Note: the PDK is modified. The flow below ran on IHP SG13G2 with a modified .lib file, in which the cells' delays, pin capacitances and power were randomly rescaled. The results are therefore not those of the original IHP SG13G2. The other PDK files (.lef, .gds, wire RC) are unchanged.

--- src/rtl/id_ex_pipe_reg.sv ---
// ID/EX pipeline register: holds decoded control, operands and
// instruction fields for EX, with stall (hold) and flush (bubble).
module id_ex_pipe_reg #(
  parameter int XLEN       = 64,
  parameter int REG_ADDR_W = 5
) (
  input  logic                  clk,
  input  logic                  rst,
  input  logic                  stall,
  input  logic                  flush,
  input  logic                  id_valid,
  input  logic                  id_reg_write,
  input  logic                  id_mem_to_reg,
  input  logic                  id_mem_read,
  input  logic                  id_mem_write,
  input  logic                  id_branch,
  input  logic                  id_alu_src,
  input  logic [1:0]            id_alu_op,
  input  logic [XLEN-1:0]       id_pc,
  input  logic [XLEN-1:0]       id_rd1,
  input  logic [XLEN-1:0]       id_rd2,
  input  logic [XLEN-1:0]       id_imm,
  input  logic [REG_ADDR_W-1:0] id_rs1,
  input  logic [REG_ADDR_W-1:0] id_rs2,
  input  logic [REG_ADDR_W-1:0] id_rd,
  input  logic [2:0]            id_func3,
  input  logic                  id_func7_5,
  output logic                  ex_valid,
  output logic                  ex_reg_write,
  output logic                  ex_mem_to_reg,
  output logic                  ex_mem_read,
  output logic                  ex_mem_write,
  output logic                  ex_branch,
  output logic                  ex_alu_src,
  output logic [1:0]            ex_alu_op,
  output logic [XLEN-1:0]       ex_pc,
  output logic [XLEN-1:0]       ex_rd1,
  output logic [XLEN-1:0]       ex_rd2,
  output logic [XLEN-1:0]       ex_imm,
  output logic [REG_ADDR_W-1:0] ex_rs1,
  output logic [REG_ADDR_W-1:0] ex_rs2,
  output logic [REG_ADDR_W-1:0] ex_rd,
  output logic [2:0]            ex_func3,
  output logic                  ex_func7_5
);

  // An invalid ID slot is loaded with all control squashed,
  // so it behaves exactly like a bubble downstream.
  logic v;
  assign v = id_valid;

  // Reset/flush load a bubble, stall holds, otherwise load from ID.
  always_ff @(posedge clk) begin
    if (rst || flush) begin
      ex_valid      <= 1'b0;
      ex_reg_write  <= 1'b0;
      ex_mem_to_reg <= 1'b0;
      ex_mem_read   <= 1'b0;
      ex_mem_write  <= 1'b0;
      ex_branch     <= 1'b0;
      ex_alu_src    <= 1'b0;
      ex_alu_op     <= 2'b00;
      ex_pc         <= '0;
      ex_rd1        <= '0;
      ex_rd2        <= '0;
      ex_imm        <= '0;
      ex_rs1        <= '0;
      ex_rs2        <= '0;
      ex_rd         <= '0;
      ex_func3      <= 3'b000;
      ex_func7_5    <= 1'b0;
    end else if (!stall) begin
      ex_valid      <= v;
      ex_reg_write  <= v & id_reg_write;
      ex_mem_to_reg <= v & id_mem_to_reg;
      ex_mem_read   <= v & id_mem_read;
      ex_mem_write  <= v & id_mem_write;
      ex_branch     <= v & id_branch;
      ex_alu_src    <= v & id_alu_src;
      ex_alu_op     <= v ? id_alu_op : 2'b00;
      ex_pc         <= id_pc;
      ex_rd1        <= id_rd1;
      ex_rd2        <= id_rd2;
      ex_imm        <= id_imm;
      ex_rs1        <= id_rs1;
      ex_rs2        <= id_rs2;
      ex_rd         <= id_rd;
      ex_func3      <= id_func3;
      ex_func7_5    <= id_func7_5;
    end
  end

endmodule

--- config.mk ---
export PLATFORM = ihp-sg13g2
export DESIGN_NAME = id_ex_pipe_reg
export DESIGN_NICKNAME = d
export VERILOG_FILES = /design/src/rtl/id_ex_pipe_reg.sv
export SDC_FILE = /design/constraint.sdc
export NUM_CORES = 1
export LEC_CHECK = 0
export ABC_AREA = 1
export BUFFER_PORTS_ARGS = -buffer_cell sg13g2_buf_2
export CORE_MARGIN = 25
export CORE_UTILIZATION = 35
export DETAILED_ROUTE_END_ITERATION = 10
export GPL_TIMING_DRIVEN = 0
export LIB_FILES = /design/modified/sg13g2_stdcell_typ_1p20V_25C.lib
export PLACE_DENSITY = 0.57
export SLEW_MARGIN = 30
export SYNTH_ARGS = -nofsm -noshare
export SYNTH_HDL_FRONTEND = slang
export SYNTH_SLANG_ARGS = --single-unit
--- constraint.sdc ---
create_clock -name clk -period 1.4 [get_ports clk]
set_clock_uncertainty 0.15 [all_clocks]
set_input_delay 0.07 -clock clk [delete_from_list [all_inputs] [get_ports clk]]
set_output_delay 0.07 -clock clk [all_outputs]
set_load 0.01 [all_outputs]
--- ihp-sg13g2_excerpts/config.mk ---
# Some lines of ihp-sg13g2/config.mk
# A value set with ?= is a default, which the design's own settings replace.
export DONT_USE_CELLS += \
sg13g2_lgcp_1 \
sg13g2_sighold \
sg13g2_slgcp_1 \
sg13g2_dfrbp_2
export IO_PLACER_V ?= Metal2
export IO_PLACER_H ?= Metal3
export CORE_MARGIN ?= 17.5
export PLACE_DENSITY ?= 0.65
export MIN_ROUTING_LAYER    ?= Metal2
export MAX_ROUTING_LAYER    ?= Metal5
--- ihp-sg13g2_excerpts/tech.lef ---
# Some lines of ihp-sg13g2/lef/sg13g2_tech.lef
LAYER Metal1
  TYPE ROUTING ;
  DIRECTION HORIZONTAL ;
  PITCH 0.42 ;
  WIDTH 0.16 ;
END Metal1
LAYER Metal2
  TYPE ROUTING ;
  DIRECTION VERTICAL ;
  PITCH 0.48 ;
  WIDTH 0.20 ;
END Metal2
LAYER Metal3
  TYPE ROUTING ;
  DIRECTION HORIZONTAL ;
  PITCH 0.42 ;
  WIDTH 0.20 ;
END Metal3
LAYER Metal4
  TYPE ROUTING ;
  DIRECTION VERTICAL ;
  PITCH 0.48 ;
  WIDTH 0.20 ;
END Metal4
LAYER Metal5
  TYPE ROUTING ;
  DIRECTION HORIZONTAL ;
  PITCH 0.42 ;
  WIDTH 0.20 ;
END Metal5
# Some lines of ihp-sg13g2/lef/sg13g2_stdcell.lef
SITE CoreSite
  CLASS CORE ;
  SIZE 0.48 BY 3.78 ;
END CoreSite
--- ihp-sg13g2_excerpts/setRC.tcl ---
# Some lines of ihp-sg13g2/setRC.tcl
# Resistance in kohm and capacitance in pF, per um of wire. Final timing uses extracted values instead.
set_layer_rc -layer Metal2 -resistance 2.53519E-03 -capacitance 1.69121E-04
set_layer_rc -layer Metal3 -resistance 1.54329E-03 -capacitance 1.82832E-04
set_layer_rc -layer Metal4 -resistance 6.31424E-04 -capacitance 1.66454E-04
set_layer_rc -layer Metal5 -resistance 6.84051E-04 -capacitance 8.57431E-05
set_wire_rc -signal -resistance 2.07259E-03 -capacitance 1.73072E-04
set_wire_rc -clock -resistance 2.48603E-03 -capacitance 1.44812E-04
--- ihp-sg13g2_excerpts/modified/cells.lib ---
/* modified .lib: these are not the original PDK's values */
/* An excerpt, not the whole library; the values are the modified ones that the flow read. Cells:
   for some kinds of gate, the type with the most instances after synthesis (run 1). Some cells of
   the worst setup path after synthesis (run 1) are included. Delay tables are given for some arcs
   of that path, cut to the rows and columns near its slews and loads. The other tables are samples,
   cut to their first index points. Other cells, attributes and tables are omitted. */
/* /design/modified/sg13g2_stdcell_typ_1p20V_25C.lib (modified) */
library (sg13g2_stdcell_typ_1p20V_25C) {
  delay_model : table_lookup;
  capacitive_load_unit (1,pf);
  leakage_power_unit : "1pW";
  time_unit : "1ns";
  voltage_unit : "1V";
  input_threshold_pct_fall : 50;
  input_threshold_pct_rise : 50;
  nom_voltage : 1.2;
  output_threshold_pct_fall : 50;
  output_threshold_pct_rise : 50;
  slew_lower_threshold_pct_fall : 20;
  slew_lower_threshold_pct_rise : 20;
  slew_upper_threshold_pct_fall : 80;
  slew_upper_threshold_pct_rise : 80;
  power_lut_template (POWER_7x7ds1) {
    variable_1 : input_transition_time;
    variable_2 : total_output_net_capacitance;
  }
  lu_table_template (TIMING_DELAY_7x7ds1) {
    variable_1 : input_net_transition;
    variable_2 : total_output_net_capacitance;
  }
  power_lut_template (passive_POWER_7x1ds1) {
    variable_1 : input_transition_time;
  }
  cell (sg13g2_and3_1) {
    area : 12.7008;
    cell_leakage_power : 161.328;
    pin (X) {
      direction : "output";
      function : "(A*B*C)";
      timing () {
        related_pin : "A";
        timing_sense : positive_unate;
        timing_type : combinational;
        cell_rise (TIMING_DELAY_7x7ds1) {
          index_1 ("0.0186, 0.0966, 0.174");
          index_2 ("0.001, 0.0234");
          values ( \
            "0.0988904, 0.182059", \
            "0.13387, 0.2176", \
            "0.159334, 0.244752" \
          );
        }
      }
      internal_power () {
        related_pin : "C";
        rise_power (POWER_7x7ds1) {
          index_1 ("0.0186, 0.0966");
          index_2 ("0.001, 0.0234, 0.039");
          values ( \
            "0.00909117, 0.00941634, 0.00943065", \
            "0.00889446, 0.0092214, 0.00923166" \
          );
        }
      }
    }
    pin (A) {
      direction : "input";
      capacitance : 0.00322036;
    }
    pin (B) {
      direction : "input";
      capacitance : 0.0031933;
    }
    pin (C) {
      direction : "input";
      capacitance : 0.00320355;
    }
  }
  cell (sg13g2_buf_16) {
    area : 45.36;
    pin (X) {
      direction : "output";
      function : "A";
      timing () {
        related_pin : "A";
        timing_sense : positive_unate;
        timing_type : combinational;
        cell_rise (TIMING_DELAY_7x7ds1) {
          index_1 ("0.0186, 0.0966, 0.174");
          index_2 ("0.001, 0.3744");
          values ( \
            "0.11026, 0.255986", \
            "0.184412, 0.332489", \
            "0.232511, 0.38456" \
          );
        }
      }
    }
    pin (A) {
      direction : "input";
      capacitance : 0.0189254;
    }
  }
  cell (sg13g2_buf_8) {
    area : 23.5872;
    cell_leakage_power : 824.301;
    pin (X) {
      direction : "output";
      function : "A";
      timing () {
        related_pin : "A";
        timing_sense : positive_unate;
        timing_type : combinational;
        cell_rise (TIMING_DELAY_7x7ds1) {
          index_1 ("0.0966, 0.174");
          index_2 ("0.001, 0.1872");
          values ( \
            "0.184547, 0.330359", \
            "0.233004, 0.382684" \
          );
        }
      }
    }
    pin (A) {
      direction : "input";
      capacitance : 0.00950802;
    }
  }
  cell (sg13g2_dfrbpq_1) {
    area : 48.9888;
    cell_leakage_power : 581.988;
    pin (Q) {
      direction : "output";
      function : "IQ";
      timing () {
        related_pin : "CLK";
        timing_sense : non_unate;
        timing_type : rising_edge;
        cell_rise (TIMING_DELAY_7x7ds1) {
          index_1 ("0.0186, 0.0966");
          index_2 ("0.001, 0.0234, 0.039");
          values ( \
            "0.193827, 0.274729, 0.328441", \
            "0.240415, 0.32203, 0.375886" \
          );
        }
      }
    }
    pin (CLK) {
      direction : "input";
      capacitance : 0.0034898;
      internal_power () {
        rise_power (passive_POWER_7x1ds1) {
          index_1 ("0.0186, 0.0966, 0.174");
          values ( \
            "0.013919, 0.0134322, 0.0134655" \
          );
        }
      }
    }
    pin (D) {
      direction : "input";
      capacitance : 0.00178872;
    }
    pin (RESET_B) {
      direction : "input";
      capacitance : 0.00640919;
    }
    ff (IQ,IQN) {
      clear : "RESET_B'";
      clocked_on : "CLK";
      next_state : "D";
    }
  }
  cell (sg13g2_inv_8) {
    area : 18.144;
    cell_leakage_power : 594.488;
    pin (Y) {
      direction : "output";
      function : "!(A)";
      timing () {
        related_pin : "A";
        timing_sense : negative_unate;
        timing_type : combinational;
        cell_rise (TIMING_DELAY_7x7ds1) {
          index_1 ("0.0186, 0.0966");
          index_2 ("0.001, 0.1872");
          values ( \
            "0.0336433, 0.174333", \
            "0.0619022, 0.261651" \
          );
        }
      }
    }
    pin (A) {
      direction : "input";
      capacitance : 0.0294104;
    }
  }
  cell (sg13g2_nand2b_1) {
    area : 9.072;
    cell_leakage_power : 106.753;
    pin (Y) {
      direction : "output";
      function : "!(!A_N*B)";
      timing () {
        related_pin : "A_N";
        timing_sense : positive_unate;
        timing_type : combinational;
        cell_rise (TIMING_DELAY_7x7ds1) {
          index_1 ("0.0186, 0.0966, 0.174");
          index_2 ("0.001, 0.0234, 0.039");
          values ( \
            "0.0588616, 0.132846, 0.182025", \
            "0.0965484, 0.171178, 0.220568", \
            "0.120317, 0.195629, 0.244941" \
          );
        }
      }
      internal_power () {
        related_pin : "B";
        rise_power (POWER_7x7ds1) {
          index_1 ("0.0186, 0.0966, 0.174");
          index_2 ("0.001, 0.0234, 0.039");
          values ( \
            "0.00203708, 0.00218975, 0.00216363", \
            "0.00189283, 0.00205823, 0.00208232", \
            "0.00202284, 0.00199807, 0.00203456" \
          );
        }
      }
    }
    pin (A_N) {
      direction : "input";
      capacitance : 0.00233187;
    }
    pin (B) {
      direction : "input";
      capacitance : 0.00314638;
    }
  }
  cell (sg13g2_nor2_2) {
    area : 10.8864;
    cell_leakage_power : 145.958;
    pin (Y) {
      direction : "output";
      function : "!(A+B)";
      timing () {
        related_pin : "A";
        timing_sense : negative_unate;
        timing_type : combinational;
        cell_rise (TIMING_DELAY_7x7ds1) {
          index_1 ("0.0186, 0.0966, 0.174");
          index_2 ("0.001, 0.0234, 0.039");
          values ( \
            "0.0693345, 0.186917, 0.266746", \
            "0.110401, 0.24094, 0.32217", \
            "0.131279, 0.282885, 0.368852" \
          );
        }
      }
    }
    pin (A) {
      direction : "input";
      capacitance : 0.00824071;
    }
    pin (B) {
      direction : "input";
      capacitance : 0.00795813;
    }
  }
  cell (sg13g2_o21ai_1) {
    area : 9.072;
    cell_leakage_power : 126.64;
    pin (Y) {
      direction : "output";
      function : "!((A1+A2)*B1)";
      timing () {
        related_pin : "A1";
        timing_sense : negative_unate;
        timing_type : combinational;
        cell_rise (TIMING_DELAY_7x7ds1) {
          index_1 ("0.0186, 0.0966, 0.174");
          index_2 ("0.001, 0.0234");
          values ( \
            "0.0741941, 0.248226", \
            "0.105837, 0.284196", \
            "0.126411, 0.314979" \
          );
        }
      }
    }
    pin (A1) {
      direction : "input";
      capacitance : 0.00333783;
    }
    pin (A2) {
      direction : "input";
      capacitance : 0.00330719;
    }
    pin (B1) {
      direction : "input";
      capacitance : 0.00317753;
    }
  }
  cell (sg13g2_tiehi) {
    area : 7.2576;
    cell_leakage_power : 65.034;
    pin (L_HI) {
      direction : "output";
      function : "1";
    }
  }
}
Results with the modified .lib:
Cells and area after synthesis (run 1), for the excerpt's cell types.
Cells by type: nand2b_1 (count 550, area of all instances 4989.6 um^2); dfrbpq_1 (count 284, area of all instances 13912.8 um^2); and3_1 (count 275, area of all instances 3492.7 um^2); buf_8 (count 46, area of all instances 1085.0 um^2); buf_16 (count 26, area of all instances 1179.4 um^2); o21ai_1 (count 9, area of all instances 81.6 um^2); inv_8 (count 1, area of all instances 18.1 um^2); nor2_2 (count 1, area of all instances 10.9 um^2); tiehi (count 1, area of all instances 7.3 um^2); types not in the excerpt (5) (count 51, area of all instances 426.4 um^2); total (count 1244, area of all instances 25203.8 um^2).

Slew, load and delay along the worst setup path after synthesis (run 1). Ideal clock, no wire load.

Path kind: input port to flip-flop. Input arrival: 0.0700 ns.

Arcs: nor2_2 (timing arc A->Y, edges fall->rise, slew at the input 0.0000 ns, fanout 1, output load 0.0097 pF, cell delay 0.1038 ns, arrival at the output 0.1738 ns); buf_8 (timing arc A->X, edges rise->rise, slew at the input 0.0976 ns, fanout 5, output load 0.0636 pF, cell delay 0.2343 ns, arrival at the output 0.4081 ns); buf_16 (timing arc A->X, edges rise->rise, slew at the input 0.0936 ns, fanout 10, output load 0.1924 pF, cell delay 0.2574 ns, arrival at the output 0.6655 ns); buf_16 (timing arc A->X, edges rise->rise, slew at the input 0.1244 ns, fanout 10, output load 0.0321 pF, cell delay 0.2142 ns, arrival at the output 0.8796 ns); and3_1 (timing arc A->X, edges rise->rise, slew at the input 0.0531 ns, fanout 1, output load 0.0018 pF, cell delay 0.1172 ns, arrival at the output 0.9969 ns).

Data arrival time: 0.9969 ns. Data required time: 1.1021 ns. Setup slack: 0.1053 ns.

Results with the modified .lib:
==> flow_metrics.tcl, run 1 <==
set metrics [dict create \
    wl_per_cell_um 32.25 \
    finalPower_mw 26.30 \
    io_buffers 569 \
    worstMarginPinSlew_ns 0.4066 \
    worst-setup-path-type "flip-flop to output pin" \
    place_area_mm2 0.03310 \
    diodes 0 \
    die_y_um 318.4 \
    status "complete, but fails checks" \
    slew_headroom_pct 83.78 \
    cpMaxStageDelayCell "dfrbpq_2" \
    syn_to_final_growth_pct 81.12 \
    postLayoutCellArea_mm2 0.04565 \
    finalHoldViolCount 0 \
    critPathRequiredTime_ns 1.18 \
    dr.pass1.iters 5 \
    start_util_pct 35.56 \
    overflow 0 \
    finalSetupViolations 231 \
    netlist_instances 1244 \
    max-cap-violations 0 \
    die_x_um 318.4 \
    cts_buffers 45 \
    finalWirelength_um 84890 \
    post-route-drc-count 0 \
    tritoncts "built" \
    synth_cell_type_count 14 \
    antenna_found_initial 0 \
    grt_first_pass_wirelength_um 117400 \
    crit_chain "buf_8" \
    final_nets 2917 \
    p_leak_nw 2452 \
    rows 70 \
    drt_iter0_markers 779 \
    arrival_ns 1.23 \
    drv_fanout 0 \
    rsz0062_at_grt "true" \
    vias_per_cell 5.045 \
    grt_max_degree 9 \
    critical-path-max-stage-delay_ns 0.28 \
    final-max-slew-violation-count 0 \
    hold_class "primary input to flip-flop" \
    drtAntennaViolNets 0 \
    endpoint_kind "output pin" \
    post-dp-hpwl_um 61580 \
    cts_max_path_buffers 3 \
    ioPinCount 572 \
    dieArea_mm2 0.1013 \
    clk_pin_slew_ns 0.06 \
    violations "negative setup slack" \
    critical_path_buf_inv_count 1 \
    cts-root-buf "buf_8" \
    start_kind "flip-flop" \
    grtUsageTotal_pct 10.35 \
    seq_area_frac_synth_pct 55.20 \
    yosys_warnings 1 \
    ir_worst_vdd_uv 8246 \
    worst_slack_ns -0.05302 \
    grt_pass1_vias 14260 \
    coreArea_mm2 0.07087 \
    cp_top_family "flip-flops" \
    fmax_mhz 688.2 \
    min_period_over_period_pct 103.8 \
    ys_seq_elements 284 \
    cts_sinks 284 \
    layout-drive-gt1-share_pct 39.21 \
    taps 0 \
    gp_congestion 0.6139 \
    power_density_mw_per_mm2 576.1 \
    clk_latency_ns 0.78 \
    finalCriticalPeriod_ns 1.453 \
    critPathMaxFanout 2 \
    h-tree-depth 3 \
    vias 13280 \
    synth_area_mm2 0.02520 \
    pre_cts_ws_ns -2.346 \
    syn_area_per_cell_um2 20.26 \
]
[layer usage]
layer   vias to the layer above  global-route usage [%]  wire (µm)  share of wire [%]
Metal3                      300                   16.18      36130                 43
Metal5                        -                       0        166               0.20
Metal2                     6222                   25.80      46000                 54
Metal4                       16                  0.3907       2584                3.0
Metal1                     6740                       -          -                  -
[cells in the mapped netlist]
cell | number | share of area, %
inv_1 | 1 | 0.022
nand2_1 | 17 | 0.49
and2_1 | 9 | 0.32
dfrbpq_1 | 284 | 55
buf_1 | 1 | 0.029
nand2b_1 | 550 | 20
buf_2 | 23 | 0.83
inv_8 | 1 | 0.072
and3_1 | 275 | 14
nor2_2 | 1 | 0.043
buf_16 | 26 | 4.7
tiehi | 1 | 0.029
o21ai_1 | 9 | 0.32
buf_8 | 46 | 4.3
[worst min-delay path: cells and delay by family]
family | cells | cell delay [ns]
buffers and inverters | 3 | 0.69
AND/OR/NAND/NOR | 2 | 0.23
[timing repair]
item                       CTS  global route
resized for setup          518           116
hold endpoints to repair   284             0
setup buffers               69            22
hold buffers               303             0
pin swaps                    1             1
gates cloned                 0             0
setup endpoints to repair  529           403
[cell usage in the layout (no fill, tap or decap)]
cell type,count
o21ai_1,9
buf_1,143
buf_4,11
buf_16,70
nand2_1,17
tiehi,284
buf_2,333
inv_4,1
nor2_2,1
and2_1,9
nand2b_1,550
buf_8,340
and3_1,275
inv_1,1
inv_8,1
dfrbpq_1,9
dlygate4sd3_1,303
dfrbpq_2,275
[cell families after synthesis]
kind of cell	synth area share [%]
other	0.02880
buffers and inverters	9.934
AND/OR/NAND/NOR	34.51
AO/OA/AOI/OAI	0.3240
flip-flops	55.20
[power breakdown]
part,switching [mW],internal [mW]
Combinational,1.11,2.32
Clock,2.86,5.49
Sequential,0.180,14.3
Total,4.15,22.1
[worst paths after layout]
kind | start | to | slack [ns] | cells after the start
worst max register to register | ex_pc[40] | ex_pc[40] | 0.15 | 4
worst min register to register | ex_pc[22] | ex_pc[22] | 0.31 | 2
worst min-delay path | stall | ex_pc[55] | 0.09 | 5
worst max-delay path | ex_pc[13] | ex_pc[13] | -0.05 | 1
[per-stage QoR]
stage	TNS [ns]	hold WS, ns	instances	utilization (%)
2_1_floorplan	0	0.1252	1527	-
3_3_place_gp	-79.04	0.2556	2096	45.75
3_5_place_dp	-485.21	0.2593	2190	46.71
4_1_cts	-22.60	0.08762	2611	62.97
5_1_grt	-38.95	0.05751	2632	64.41
6_report	-3.048	0.09009	2632	64.41
[cell type report]
| type | instances | area (µm²) |
|---|---|---|
| plain buffers | 95 | 2435 |
| repair buffers | 1056 | 15900 |
| flip-flops and latches | 284 | 14410 |
| tie cells | 284 | 2061 |
| clock buffers | 49 | 2027 |
| inverters | 2 | 23.59 |
| fillers | 3251 | 25220 |
| multi-input cells | 861 | 8780 |
| clock inverters | 1 | 10.89 |
Note: power is estimated with default switching activity, not from simulation.
==> run 2, diff against run 1 <==
--- a/config.mk
+++ b/config.mk
@@ -7,12 +7,14 @@
 export LEC_CHECK = 0
 export ABC_AREA = 1
 export BUFFER_PORTS_ARGS = -buffer_cell sg13g2_buf_2
+export CELL_PAD_IN_SITES_DETAIL_PLACEMENT = 0
+export CELL_PAD_IN_SITES_GLOBAL_PLACEMENT = 1
 export CORE_MARGIN = 25
 export CORE_UTILIZATION = 35
 export DETAILED_ROUTE_END_ITERATION = 10
 export GPL_TIMING_DRIVEN = 0
 export LIB_FILES = /design/modified/sg13g2_stdcell_typ_1p20V_25C.lib
-export PLACE_DENSITY = 0.57
+export PLACE_DENSITY = 0.7
 export SLEW_MARGIN = 30
 export SYNTH_ARGS = -nofsm -noshare
 export SYNTH_HDL_FRONTEND = slang
Results with the modified .lib:
==> flow_metrics.tcl, run 2 (synthesis gave the netlist of run 1 again) <==
set metrics [dict create \
    status "complete, but fails checks" \
    violations "negative setup slack" \
    post-route-drc-count 0 \
    drv_fanout 0 \
    slew_headroom_pct 84.13 \
    dr.pass1.iters 5 \
    coreArea_mm2 0.07087 \
    grt_first_pass_wirelength_um 117000 \
    cts_max_path_buffers 3 \
    pre_cts_ws_ns -2.512 \
    critPathRequiredTime_ns 1.87 \
    grt_max_degree 9 \
    wl_per_cell_um 32.24 \
    rows 70 \
    h-tree-depth 3 \
    grtUsageTotal_pct 10.32 \
    clk_latency_ns 0.76 \
    worst_slack_ns -0.03683 \
    critPathMaxFanout 8 \
    post-dp-hpwl_um 62230 \
    drtAntennaViolNets 0 \
    final_cell_count_no_fill 2641 \
    finalSetupViolations 175 \
    taps 0 \
    start_util_pct 35.56 \
    endpoint_kind "flip-flop" \
    final_nets 2926 \
    overflow 0 \
    die_y_um 318.4 \
    ir_worst_vdd_uv 15620 \
    vias_per_cell 4.998 \
    drt_iter0_markers 757 \
    finalHoldViolCount 0 \
    cts-root-buf "buf_8" \
    rsz0062_at_grt "true" \
    critical-path-max-stage-delay_ns 0.39 \
    vias 13200 \
    layout_commonest_cell "nand2b_1" \
    dieArea_mm2 0.1013 \
    min_period_over_period_pct 102.6 \
    die_x_um 318.4 \
    ioPinCount 572 \
    final-max-slew-violation-count 0 \
    start_kind "primary input" \
    syn_to_final_growth_pct 80.81 \
    grt_pass1_vias 14310 \
    p_leak_nw 2444 \
    tritoncts "built" \
    io_buffers 569 \
    finalCriticalPeriod_ns 1.437 \
    cts_buffers 45 \
    fin_util_pct 64.30 \
    worst-setup-path-type "primary input to flip-flop" \
    worstMarginPinSlew_ns 0.3979 \
    antenna_found_initial 0 \
    cts_sinks 284 \
    arrival_ns 1.90 \
    dp_cells 2190 \
    fmax_mhz 696.0 \
    clk_pin_slew_ns 0.06 \
    max-cap-violations 0 \
    layout-drive-gt1-share_pct 39.27 \
    worst_path_most_repeated_cell "buf_16" \
    mostFrequentLayoutCells "nand2b_1, buf_2, buf_8" \
    cpMaxStageDelayCell "buf_1" \
    hold_class "primary input to flip-flop" \
    crit_chain "buf_16 -> inv_8 -> buf_16 -> buf_4 -> buf_8 -> buf_1 -> nand2b_1 -> and3_1" \
    finalWirelength_um 85140 \
    power_density_mw_per_mm2 576.3 \
    diodes 0 \
    gp_congestion 0.6110 \
]
==> run 2: cell types whose count changed in the layout (fill, tap and decap cells not counted), sizes merged <==
cell / previous run / this run
buf: 897 / 906
==> run 2: worst paths after layout <==
path | from | endpoint | slack, ns | cells past startpoint
max reg2reg | ex_pc[41] | ex_pc[41] | 0.20 | 4
min | stall | ex_mem_read | 0.12 | 5
max | stall | ex_rd2[59] | -0.04 | 8
min reg2reg | ex_imm[30] | ex_imm[30] | 0.32 | 2
==> run 2: critical path: cells and delay by family <==
| kind | cells | cell delay [ns] |
|---|---|---|
| buffers and inverters | 6 | 1.48 |
| AND/OR/NAND/NOR | 2 | 0.34 |
==> run 2: area by class of cell <==
type                    count  area, µm²
fillers                  3293      25300
repair buffers           1064      15770
flip-flops and latches    284      14420
multi-input cells         861       8780
plain buffers              96       2480
tie cells                 284       2061
clock buffers              49       2027
inverters                   2      23.59
clock inverters             1      10.89
==> run 2: timing repair <==
item	in CTS	in global routing
setup buffers	79	19
gates resized for setup	480	139
endpoints found under the setup margin	529	351
endpoints found under the hold margin	284	2
hold buffers	302	1
==> run 2: where the power goes <==
part	switching, mW	internal, mW	total, mW
Clock	2.85	5.49	8.34
Sequential	0.181	14.3	14.5
Combinational	1.11	2.29	3.41
==> run 2: stage by stage <==
stage                     hold WS (ns)  power (mW)  TNS, ns  cell area, µm²
final                           0.1162       26.26   -1.995           45570
after global routing           0.05456       26.91   -37.75           45570
after CTS                     -0.07521       26.15   -22.20           44370
after detailed placement        0.2616       16.75  -505.32           33100
after global placement          0.2556       16.57   -84.74           32420
after floorplan                 0.1252       15.74        0           27260
==> run 2: metal layers <==
layer,GRT usage (%),vias up,wire (µm),share of wire [%]
Metal1,-,6753,-,-
Metal2,25.63,6186,46960,55
Metal3,16.24,260,35860,42
Metal4,0.3533,0,2319,2.7
Metal5,0,-,0,0
==> run 3, diff against run 2 <==
--- a/config.mk
+++ b/config.mk
@@ -6,15 +6,15 @@
 export NUM_CORES = 1
 export LEC_CHECK = 0
 export ABC_AREA = 1
-export BUFFER_PORTS_ARGS = -buffer_cell sg13g2_buf_2
 export CELL_PAD_IN_SITES_DETAIL_PLACEMENT = 0
 export CELL_PAD_IN_SITES_GLOBAL_PLACEMENT = 1
 export CORE_MARGIN = 25
 export CORE_UTILIZATION = 35
 export DETAILED_ROUTE_END_ITERATION = 10
+export DONT_BUFFER_PORTS = 1
 export GPL_TIMING_DRIVEN = 0
 export LIB_FILES = /design/modified/sg13g2_stdcell_typ_1p20V_25C.lib
-export PLACE_DENSITY = 0.7
+export PLACE_DENSITY = 0.58
 export SLEW_MARGIN = 30
 export SYNTH_ARGS = -nofsm -noshare
 export SYNTH_HDL_FRONTEND = slang
Results with the modified .lib:
==> flow_metrics.tcl, run 3 (synthesis gave the netlist of run 1 again) <==
set metrics [dict create \
    io_buffers 0 \
    drt_iter0_markers 462 \
    p_leak_nw 2851 \
    p_comb_share_pct 8.5 \
    postLayoutCellArea_mm2 0.03560 \
    finalWirelength_um 73130 \
    dr.pass1.iters 4 \
    finalCriticalPeriod_ns 1.442 \
    cts_sinks 284 \
    critPathMaxFanout 5 \
    pwr-share-seq_pct 58.2 \
    clk_latency_ns 0.76 \
    overflow 0 \
    grt_max_degree 9 \
    taps 0 \
    post-dp-hpwl_um 57840 \
    postCtsSetupRepairBufs 0 \
    finalSetupTns_ns -0.3132 \
    fillCellCount 3868 \
    final-max-slew-violation-count 0 \
    fin_util_pct 50.24 \
    grt_first_pass_wirelength_um 102000 \
    pwr-share-clk_pct 33.3 \
    ir_worst_vdd_uv 13410 \
    tritoncts "built" \
    drtAntennaViolNets 0 \
    coreArea_mm2 0.07087 \
    start_util_pct 35.56 \
    rsz0062_at_grt "true" \
    diodes 0 \
    p_int_mw 21.14 \
    violations "negative setup slack" \
    cts_buffers 45 \
    dp_cells 1621 \
    pre_cts_ws_ns -2.168 \
    finalSetupViolations 12 \
    layout_commonest_cell "nand2b_1" \
    rows 70 \
    h-tree-depth 3 \
    critPathRequiredTime_ns 1.86 \
    min_period_over_period_pct 103.0 \
    final_nets 2272 \
    layout-drive-gt1-share_pct 18.72 \
    place_area_mm2 0.02794 \
    mostFrequentLayoutCells "nand2b_1, dlygate4sd3_1, tiehi" \
    worstMarginPinSlew_ns 0.4108 \
    vias 10510 \
    wl_per_cell_um 36.81 \
    die_x_um 318.4 \
    switchingPower_mw 3.864 \
    antenna_found_initial 0 \
    power_density_mw_per_mm2 702.5 \
    grt_pass1_vias 11530 \
    syn_to_final_growth_pct 41.26 \
    cts_max_path_buffers 3 \
    arrival_ns 1.91 \
    cts-root-buf "buf_8" \
    grtUsageTotal_pct 9.172 \
    finalHoldViolCount 0 \
    power_switching_share_pct 15.45 \
    dieArea_mm2 0.1013 \
    final_cell_count_no_fill 1987 \
    ioPinCount 572 \
    clk_pin_slew_ns 0.06 \
    die_y_um 318.4 \
    max-cap-violations 0 \
    slew_headroom_pct 83.61 \
    fmax_mhz 693.6 \
    hold_class "primary input to flip-flop" \
    vias_per_cell 5.291 \
    post-route-drc-count 0 \
    endpoint_kind "flip-flop" \
    gp_congestion 0.6098 \
    status "complete, but fails checks" \
    drv_fanout 0 \
    worst_slack_ns -0.04178 \
    worst-setup-path-type "primary input to flip-flop" \
    start_kind "primary input" \
]
==> run 3: cell types whose count changed in the layout (fill, tap and decap cells not counted) <==
| cell | previous run | this run |
|---|---|---|
| buf_2 | 341 | 54 |
| buf_8 | 335 | 57 |
| buf_1 | 152 | 57 |
| dfrbpq_1 | 4 | 97 |
| dfrbpq_2 | 280 | 187 |
| dlygate4sd3_1 | 303 | 316 |
| buf_4 | 10 | 5 |
| buf_16 | 68 | 66 |
==> run 3: layout make-up <==
cell class / instances / area [µm²] / share of cell area, %
sequential: 284 / 14250 / 40.03
multi-input combinational: 861 / 8780 / 24.66
timing repair buffer: 410 / 5968 / 16.76
buffer: 96 / 2480 / 6.967
tie: 284 / 2061 / 5.789
clock buffer: 49 / 2027 / 5.693
inverter: 2 / 23.59 / 0.06625
clock inverter: 1 / 10.89 / 0.03058
==> run 3: per-stage QoR <==
stage	total power, mW	hold slack (ns)
after floorplan	15.74	0.1252
after global placement	16.05	0.1302
after detailed placement	16.22	0.1342
after CTS	25.03	0.02127
after global routing	25.64	0.005936
final	25.01	0.07229
==> run 3: final timing paths <==
| kind | from | to | slack, ns | depth (start not counted) |
|---|---|---|---|---|
| worst max-delay path | rst | ex_rd1[28] | -0.04 | 6 |
| worst min-delay path | flush | ex_rs2[4] | 0.07 | 5 |
| worst max register to register | ex_rd1[30] | ex_rd1[30] | 0.52 | 2 |
| worst min register to register | ex_imm[33] | ex_imm[33] | 0.33 | 2 |
==> run 3: timing repair <==
action,4_1_cts,5_1_grt
endpoints found under the hold margin,284,1
hold buffers,315,1
resized for setup,40,194
cloned,0,0
setup endpoints to repair,256,251
==> run 3: worst max-delay path: stages <==
cell	delay, ns
nor2_2	0.17
buf_8	0.30
buf_16	0.21
buf_16	0.16
dlygate4sd3_1	0.82
and3_1	0.17
==> run 3: power by group through the flow <==
stage               clock network [mW]  registers (mW)  logic [mW]
CTS                               8.45            14.5        2.10
floorplan                            0            14.6        1.15
detailed placement                   0            14.7        1.49
global route                      8.77            14.6        2.28
global placement                     0            14.7        1.31
finish                            8.33            14.6        2.12
==> run 3: per-layer routing <==
layer	up-vias	track usage [%]	routed length (µm)	part of all wire, %
Metal1	5454	-	-	-
Metal2	4906	21.48	37480	51
Metal3	149	15.73	34300	47
Metal4	4	0	1301	1.8
Metal5	-	0	57	0.078
